==> config.mk <==
export PLATFORM = ihp-sg13g2
export DESIGN_NAME = hazard_ctrl
export DESIGN_NICKNAME = d
export VERILOG_FILES = /design/src/rtl/hazard_ctrl_pkg.sv /design/src/rtl/hazard_ctrl_sat_counter.sv /design/src/rtl/hazard_ctrl.sv
export SDC_FILE = /design/constraint.sdc
export NUM_CORES = 1
export LEC_CHECK = 0
export BUFFER_PORTS_ARGS = -buffer_cell sg13g2_buf_2
export CAP_MARGIN = 20
export CORE_UTILIZATION = 25
export DETAILED_ROUTE_END_ITERATION = 10
export SKIP_CTS_REPAIR_TIMING = 1
export SYNTH_ARGS = -nofsm -noshare
export SYNTH_HDL_FRONTEND = slang
export SYNTH_HIERARCHICAL = 1
export SYNTH_SLANG_ARGS = --single-unit
==> constraint.sdc <==
create_clock -name clk -period 1.9 [get_ports clk]
set_input_delay 0.38 -clock clk [delete_from_list [all_inputs] [get_ports clk]]
set_output_delay 0.38 -clock clk [all_outputs]
set_load 0.01 [all_outputs]
==> src/rtl/hazard_ctrl_pkg.sv <==
// hazard_ctrl_pkg
// Shared definitions for the pipeline hazard sequencer:
//   - sequencer state encodings (INIT, RUN, MEM_WAIT, ERROR)
//   - REG_ZERO, the hard-wired zero register that never creates a hazard
//   - default performance-counter width
//   - pipe_ctrl_t, the bundle of pipeline enables/flushes, plus the fixed
//     control patterns the sequencer selects between
package hazard_ctrl_pkg;

    localparam logic [1:0] ST_INIT     = 2'd0;
    localparam logic [1:0] ST_RUN      = 2'd1;
    localparam logic [1:0] ST_MEM_WAIT = 2'd2;
    localparam logic [1:0] ST_ERROR    = 2'd3;

    localparam logic [4:0] REG_ZERO = 5'd0;

    localparam int CNT_W_DEFAULT = 16;

    typedef struct packed {
        logic pc_write;
        logic ifid_write;
        logic ifid_flush;
        logic idex_write;
        logic idex_flush;
        logic exmem_write;
        logic memwb_flush;
    } pipe_ctrl_t;

    // Whole pipeline held and every register loaded with a bubble.
    localparam pipe_ctrl_t CTRL_BUBBLE = '{
        pc_write: 1'b0, ifid_write: 1'b0, ifid_flush: 1'b1, idex_write: 1'b0,
        idex_flush: 1'b1, exmem_write: 1'b0, memwb_flush: 1'b1};

    // Data-memory wait: everything upstream of MEM holds, MEM/WB gets a bubble.
    localparam pipe_ctrl_t CTRL_FREEZE = '{
        pc_write: 1'b0, ifid_write: 1'b0, ifid_flush: 1'b0, idex_write: 1'b0,
        idex_flush: 1'b0, exmem_write: 1'b0, memwb_flush: 1'b1};

    // Normal flow, every stage advances.
    localparam pipe_ctrl_t CTRL_FLOW = '{
        pc_write: 1'b1, ifid_write: 1'b1, ifid_flush: 1'b0, idex_write: 1'b1,
        idex_flush: 1'b0, exmem_write: 1'b1, memwb_flush: 1'b0};

    // Taken branch in EX: squash both younger instructions in IF/ID and ID/EX.
    localparam pipe_ctrl_t CTRL_BRANCH = '{
        pc_write: 1'b1, ifid_write: 1'b1, ifid_flush: 1'b1, idex_write: 1'b1,
        idex_flush: 1'b1, exmem_write: 1'b1, memwb_flush: 1'b0};

    // Load-use: hold PC and IF/ID, insert one bubble into ID/EX.
    localparam pipe_ctrl_t CTRL_LOAD_USE = '{
        pc_write: 1'b0, ifid_write: 1'b0, ifid_flush: 1'b0, idex_write: 1'b1,
        idex_flush: 1'b1, exmem_write: 1'b1, memwb_flush: 1'b0};

    // Jump in ID: only the instruction fetched behind it is squashed.
    localparam pipe_ctrl_t CTRL_JUMP = '{
        pc_write: 1'b1, ifid_write: 1'b1, ifid_flush: 1'b1, idex_write: 1'b1,
        idex_flush: 1'b0, exmem_write: 1'b1, memwb_flush: 1'b0};

endpackage

==> src/rtl/hazard_ctrl_sat_counter.sv <==
// sat_counter
// Saturating up-counter used for the hazard performance counters.
// Ports:
//   clk   - system clock
//   rst   - synchronous active-high clear
//   inc   - count one event this cycle
//   count - current value, sticks at all-ones instead of wrapping
module sat_counter
    import hazard_ctrl_pkg::*;
#(
    parameter int W = CNT_W_DEFAULT
) (
    input  logic         clk,
    input  logic         rst,
    input  logic         inc,
    output logic [W-1:0] count
);

    // Increment only while below the all-ones ceiling so long runs of
    // stalls never roll the statistic back to a small number.
    always_ff @(posedge clk) begin
        if (rst) begin
            count <= '0;
        end else if (inc && (count != '1)) begin
            count <= count + W'(1);
        end
    end

endmodule

==> src/rtl/hazard_ctrl.sv <==
// hazard_ctrl
// Pipeline sequencer for the 5-stage MIPS datapath. Turns decoded hazard
// information into PC / pipeline-register write enables and bubble controls.
// Ports:
//   clk, rst                 - clock, synchronous active-high reset
//   id_rs, id_rt, id_uses_rt - source registers of the instruction in ID
//   id_jump                  - ID instruction is J/JAL/JR
//   ex_memRead, ex_rt        - EX instruction is a load and its destination
//   ex_branch_taken          - EX branch resolved taken
//   mem_req, mem_ready       - MEM-stage data access and its completion
//   pc_write .. memwb_flush  - pipeline enables / bubble controls (Mealy)
//   mem_timeout              - sticky flag: data memory never answered
//   stall_cnt, flush_cnt     - saturating stall-cycle and squash counters
module hazard_ctrl
    import hazard_ctrl_pkg::*;
#(
    parameter int INIT_CYCLES = 4,
    parameter int MAX_WAIT    = 15,
    parameter int CNT_W       = CNT_W_DEFAULT
) (
    input  logic             clk,
    input  logic             rst,
    input  logic [4:0]       id_rs,
    input  logic [4:0]       id_rt,
    input  logic             id_uses_rt,
    input  logic             id_jump,
    input  logic             ex_memRead,
    input  logic [4:0]       ex_rt,
    input  logic             ex_branch_taken,
    input  logic             mem_req,
    input  logic             mem_ready,
    output logic             pc_write,
    output logic             ifid_write,
    output logic             ifid_flush,
    output logic             idex_write,
    output logic             idex_flush,
    output logic             exmem_write,
    output logic             memwb_flush,
    output logic             mem_timeout,
    output logic [CNT_W-1:0] stall_cnt,
    output logic [CNT_W-1:0] flush_cnt
);

    localparam int INIT_W = $clog2(INIT_CYCLES + 1);
    localparam int WAIT_W = $clog2(MAX_WAIT + 1);
    localparam logic [INIT_W-1:0] INIT_LAST  = INIT_W'(INIT_CYCLES - 1);
    localparam logic [WAIT_W-1:0] WAIT_LIMIT = WAIT_W'(MAX_WAIT);

    logic [1:0]        state;
    logic [1:0]        state_nxt;
    logic [INIT_W-1:0] init_cnt;
    logic [INIT_W-1:0] init_nxt;
    logic [WAIT_W-1:0] wait_cnt;
    logic [WAIT_W-1:0] wait_nxt;
    logic [WAIT_W-1:0] wait_inc;
    logic              freeze;
    logic              load_use;
    logic              stall_inc;
    logic              flush_inc;
    logic              timeout_set;
    pipe_ctrl_t        ctrl;

    assign freeze   = mem_req & ~mem_ready;
    assign wait_inc = wait_cnt + WAIT_W'(1);

    // A load in EX feeding a source of the ID instruction. Register 0 is
    // excluded because it reads as zero regardless of what is written.
    assign load_use = ex_memRead && (ex_rt != REG_ZERO) &&
                      ((ex_rt == id_rs) || (id_uses_rt && (ex_rt == id_rt)));

    // Next-state and Mealy output decode. A memory freeze dominates every
    // other hazard: the EX/ID instructions stay put and are re-evaluated on
    // the cycle the freeze drops. Reset forces the all-bubble pattern no
    // matter which state the sequencer happens to be in.
    always_comb begin
        ctrl        = CTRL_BUBBLE;
        state_nxt   = state;
        init_nxt    = init_cnt;
        wait_nxt    = wait_cnt;
        stall_inc   = 1'b0;
        flush_inc   = 1'b0;
        timeout_set = 1'b0;

        case (state)
            ST_INIT: begin
                if (init_cnt == INIT_LAST) begin
                    state_nxt = ST_RUN;
                end else begin
                    init_nxt = init_cnt + INIT_W'(1);
                end
            end

            ST_RUN, ST_MEM_WAIT: begin
                if (freeze) begin
                    ctrl      = CTRL_FREEZE;
                    stall_inc = 1'b1;
                    wait_nxt  = (state == ST_RUN) ? WAIT_W'(1) : wait_inc;
                    if (wait_nxt >= WAIT_LIMIT) begin
                        state_nxt   = ST_ERROR;
                        timeout_set = 1'b1;
                    end else begin
                        state_nxt = ST_MEM_WAIT;
                    end
                end else begin
                    state_nxt = ST_RUN;
                    wait_nxt  = '0;
                    if (ex_branch_taken) begin
                        ctrl      = CTRL_BRANCH;
                        flush_inc = 1'b1;
                    end else if (load_use) begin
                        ctrl      = CTRL_LOAD_USE;
                        stall_inc = 1'b1;
                    end else if (id_jump) begin
                        ctrl      = CTRL_JUMP;
                        flush_inc = 1'b1;
                    end else begin
                        ctrl = CTRL_FLOW;
                    end
                end
            end

            ST_ERROR: begin
                ctrl = CTRL_BUBBLE;
            end

            default: begin
                state_nxt = ST_ERROR;
            end
        endcase

        if (rst) begin
            ctrl      = CTRL_BUBBLE;
            stall_inc = 1'b0;
            flush_inc = 1'b0;
        end
    end

    // Sequencer registers. mem_timeout is sticky: once set it stays set
    // until the next reset, as does the ERROR state.
    always_ff @(posedge clk) begin
        if (rst) begin
            state       <= ST_INIT;
            init_cnt    <= '0;
            wait_cnt    <= '0;
            mem_timeout <= 1'b0;
        end else begin
            state    <= state_nxt;
            init_cnt <= init_nxt;
            wait_cnt <= wait_nxt;
            if (timeout_set) begin
                mem_timeout <= 1'b1;
            end
        end
    end

    sat_counter #(.W(CNT_W)) u_stall_cnt (
        .clk   (clk),
        .rst   (rst),
        .inc   (stall_inc),
        .count (stall_cnt)
    );

    sat_counter #(.W(CNT_W)) u_flush_cnt (
        .clk   (clk),
        .rst   (rst),
        .inc   (flush_inc),
        .count (flush_cnt)
    );

    assign pc_write    = ctrl.pc_write;
    assign ifid_write  = ctrl.ifid_write;
    assign ifid_flush  = ctrl.ifid_flush;
    assign idex_write  = ctrl.idex_write;
    assign idex_flush  = ctrl.idex_flush;
    assign exmem_write = ctrl.exmem_write;
    assign memwb_flush = ctrl.memwb_flush;

endmodule

# Word level (Yosys, flattened, before mapping)
# Index checks and enable logic that the tools add are counted.
# classes
eq_ne,8
reduce_logical,12
order_cmp,1
add_sub_neg,4
muxes,26
bitwise_logic,3
# op_table
operator,count
$mux 7,5
$add 16x1->16 const B,2
$ne 16x16->1 const B,2
$mux 1,15
$eq 5x5->1,2
$mux 4,2
$logic_and 1x1->1,5
$mux 5,1
$reduce_bool 5->1,1
$add 4x1->4 const B,1
$ge 4x4->1 const B,1
$mux 2,2
$pmux 2 s2,1
$reduce_and 2->1,2
$add 3x1->3 const B,1
$eq 3x2->1 const B,1
$eq 2x1->1 const B,1
$eq 2x2->1 const B,1
$logic_not 2->1,1
$ne 2x2->1 const B,1
$not 1->1,2
$reduce_bool 2->1,1
$reduce_or 2->1,1
$and 1x1->1,1
$logic_or 1x1->1,1
# word_totals
reg_bits,42
out_inout_bits,40
inputBits,23
elab_cells,60

# Longest topological paths before layout
# logic_depth
word_depth,10
ltp_mapped,9
ltp_nobuf,9

# Hierarchy
# Netlist, hierarchy kept.
# by_module_without_submodules
mod,n_inst,seq_area_each_um2,area_each_um2,cells_each
sat_counter,2,783.8,1571.3,96
hazard_ctrl,1,489.9,1422.4,104

# Worst setup path after synthesis
# Ideal clock, no wire load.
# synth_timing
kind,input port to flip-flop
from,input ex_rt[0]
to,register u_stall_cnt.count[11]
arrival_time_ns,1.604
slack_ns,0.175
stages,9
required_time_ns,1.778
setup_ns,0.122
path_buffers,0
cell_sequence,xor2_1 > nor4_2 > a22oi_1 > or3_1 > a21oi_1 > nand2_1 > nor3_2 > and2_1 > mux2_1
# synth_between
elab_chain_len,10
word_cells_on_any_way,13
classes_between,2 x eq/ne; 5 x mux; 6 x reduce/logical
# synth_rtl
element,line_no,rtl
start: declaration,hazard_ctrl.sv:28,"input logic [4:0] ex_rt,"
$eq 5x5->1,hazard_ctrl.sv:69,((ex_rt == id_rs) || (id_uses_rt && (ex_rt == id_rt)));
$logic_and 1x1->1,hazard_ctrl.sv:69,
$logic_or 1x1->1,hazard_ctrl.sv:69,
$logic_and 1x1->1 (*),hazard_ctrl.sv:68,assign load_use = ex_memRead && (ex_rt != REG_ZERO) &&
$mux 1 (*),hazard_ctrl.sv:110,end else if (load_use) begin
$mux 1 (*),hazard_ctrl.sv:107,if (ex_branch_taken) begin
$mux 1 (*),hazard_ctrl.sv:94,if (freeze) begin
$mux 1 (*),hazard_ctrl.sv:84,case (state)
$mux 1 (*),hazard_ctrl.sv:131,if (rst) begin
net stall_inc,hazard_ctrl.sv:58,logic stall_inc;
$logic_and 1x1->1 (*),hazard_ctrl_sat_counter.sv:24,end else if (inc && (count != '1)) begin
end signal: assignment,hazard_ctrl_sat_counter.sv:25,count <= count + W'(1);
end: declaration,hazard_ctrl_sat_counter.sv:16,output logic [W-1:0] count
# Mark *: on every way through the listed nets, which the timed path passes. The rest lies on a longest branch.
# A chain may end at the register's enable or synchronous reset.

# Worst setup path in the final report
# layout_timing
from,input ex_rt[0]
to,register u_stall_cnt.count[14]
# Same word-level chain as after synthesis.

==> impl_metrics.csv <==
group,metric,value,unit
grt,grt_pass1_wl,15.0,mm
detailed_routing,metal3WireLength,3.89,mm
floorplan,dieArea,28900,um2
synth,yosys.area.top_type_share,0.451,
grt,grt_max_degree,9,
synth,synth.distinct_cells,33,
timing,holdWs,0.287,ns
power_and_ir_drop,power.total,1.71,mW
detailed_routing,drt-initial-drc-count,135,
worst_setup_path,crit_fanout,5,
synth,ys_ff_latch,42,
status,outcome,"completed",
worst_setup_path,cp_data_required_time,2.01,ns
synth,synth.avg_cell_area,15.4,um2
synth,syn_area,4570,um2
power_and_ir_drop,ir_drop,1840,uV
power_and_ir_drop,p_per_area,302,nW/um2
floorplan,rows,35,
placed_design,place.detailed.hpwl,7.46,mm
power_and_ir_drop,p_switching,283,uW
power_and_ir_drop,switching_share,0.165,
synth,synthCells,296,
placed_design,portBuffers,62,
synth,synth_top_area_cell,"dfrbpq_1",
final_layout,final_layout_size_suffix_gt1_frac,0.202,
detailed_routing,drt_wl_total,9.51,mm
power_and_ir_drop,power_frac_seq,0.708,
final_layout,final_nets,445,
synth,yosysWarnings,5,
detailed_routing,drc,0,
clock_network,htreeDepth,3,
final_layout,area_delta_synth_final,24.5,%
final_layout,antenna_cells,0,
timing,drv_fanout,0,
grt,antenna_found_initial,0,
power_and_ir_drop,p_comb_frac,0.059,
floorplan,start_util,0.257,
final_layout,mostFrequentLayoutCells,"buf_2 (62), dfrbpq_1 (42), tiehi (42)",
clock_network,cts.path.max_buffers,2,
placed_design,gp_congestion,0.460,
power_and_ir_drop,power_frac_clock,0.233,
worst_setup_path,arrival,1.80,ns
clock_network,cts_buffers,9,
timing,fin_crit,1.69,ns
clock_network,insertion_delay,0.23,ns
worst_setup_path,worstSetupEndpointType,"register",
floorplan,core_area,17800,um2
final_layout,final_common_cell,"buf_2",
detailed_routing,vias_per_cell,5.73,
floorplan,taps,0,
floorplan,die_x,170,um
detailed_routing,dr_wl_metal4,121,um
clock_network,cts_sinks,42,
clock_network,clk_pin_slew,0.05,ns
detailed_routing,ant_nets,0,
floorplan,die_h,170,um
grt,grt-ovfl-total,0,
synth,synth_ff_type,"dfrbpq_1",
power_and_ir_drop,p_int,1.43,mW
floorplan,ios,63,
timing,grt_setup_unrepaired,"false",
synth,ys_seq_area_frac,0.451,
timing,max_freq,0.592,GHz
detailed_routing,dr.pass1.iters,4,
placed_design,place_area,5520,um2
worst_setup_path,critPathKind,"input pin to register",
timing,skew,0.00523,ns
worst_setup_path,cp-start-kind,"input pin",
timing,setup_tns,0,ns
detailed_routing,via_count,2440,
final_layout,n_fill_cell,1211,
grt,track_usage,0.0452,
flow_run,cap_viol_max_count,0,
timing,setup_viol_count_final,0,
synth,synthTopCellsByArea,"dfrbpq_1 (45%), a21oi_1 (7.2%), o21ai_1 (5.8%), nand3_1 (3.6%), nor2_1 (3.5%)",
grt,grt_pass1_vias,2377,
detailed_routing,wl_per_cell,22.3,um
timing,worstMarginPinSlew,0.255,ns
timing,max_slew_margin,0.898,
timing,fin_crit_sh,0.889,
timing,finalHoldViolCount,0,
clock_network,root_buffer,"buf_4",
final_layout,post-route-util,0.320,
detailed_routing,drt-metal2-wl,5.50,mm
hold_path,min_path_type,"register to register",
clock_network,cts_tree,"built",
timing,slew_viol_final,0,
power_and_ir_drop,power.leakage,769,nW
final_layout,final_cell_area,5680,um2
cells by family (layout without fill, tap and decap cells):
group | after synthesis | after routing | share of synthesized area
simple gates | 135 | 135 | 0.302
compound gates | 72 | 72 | 0.148
flops | 42 | 42 | 0.451
buf+inv | 27 | 118 | 0.0350
xor+xnor | 11 | 11 | 0.0350
mux | 6 | 6 | 0.0238
other cells | 3 | 42 | 0.00477
critical path: stages:
cell and delay, ns:
buf_2 0.07, xor2_1 0.11, nor4_2 0.15, a22oi_1 0.11, or3_1 0.17, a21oi_1 0.09, buf_4 0.13, nand4_1 0.13
nor4_2 0.21, nand2_2 0.10, mux2_1 0.14
synthesized netlist by cell type (3+ instances only):
cell type,instances
nand2_1,11
and2_1,11
and3_1,5
inv_1,20
nand4_1,11
nor4_2,3
o21ai_1,29
nand3_1,18
nor3_2,5
tiehi,3
a21o_1,4
or4_1,3
nand3b_1,3
nor4_1,6
nand2b_1,4
mux2_1,6
and4_1,7
nor3_1,8
buf_1,7
nor2b_1,10
a21oi_1,36
xor2_1,10
nor2_1,22
dfrbpq_1,42
metal layers:
layer / vias to the layer above / global-route usage / part of all wire
Metal1: 1308 / - / -
Metal2: 1097 / 0.123 / 0.58
Metal3: 35 / 0.0641 / 0.41
Metal4: 0 / 0 / 0.013
Metal5: - / 0 / 0
final timing paths:
check / slack [ns] / depth (start not counted) / endpoint / from
worst max register to register: 0.27 / 9 / u_flush_cnt/count[7] / state[1]
worst max-delay path: 0.21 / 11 / u_stall_cnt/count[14] / ex_rt[0]
worst min-delay path: 0.29 / 2 / mem_timeout / mem_timeout
worst min register to register: 0.29 / 2 / mem_timeout / mem_timeout
final cells by class:
| type | instances | area [um2] | share of cell area |
|---|---|---|---|
| Sequential cell | 42 | 2060 | 0.362 |
| Inverter | 20 | 109 | 0.0192 |
| Tie cell | 42 | 305 | 0.0536 |
| Clock inverter | 6 | 32.7 | 0.00575 |
| Multi-Input combinational cell | 224 | 2330 | 0.409 |
| Clock buffer | 9 | 131 | 0.0230 |
| Timing Repair Buffer | 83 | 722 | 0.127 |
registers in the layout, summed over array words and instances, names as in the netlist:
signal,cells
init_cnt,3
mem_timeout,1
state,2
u_flush_cnt/count,16
u_stall_cnt/count,16
wait_cnt,4
power groups by stage:
stage	clock network, mW	registers [mW]	logic, mW
global route	0.459	1.21	0.112
finish	0.399	1.21	0.101
CTS	0.424	1.21	0.100
floorplan	0	1.23	0.0593
detailed placement	0	1.23	0.0996
global placement	0	1.23	0.0972
metrics by stage:
stage          setup slack, ns  instances
3_5_place_dp           -0.0228        411
5_1_grt                 0.0914        426
4_1_cts                  0.221        426
6_report                 0.210        426
3_3_place_gp            0.0252        411
2_1_floorplan            0.175        335
(Power assumes the default switching activity.)
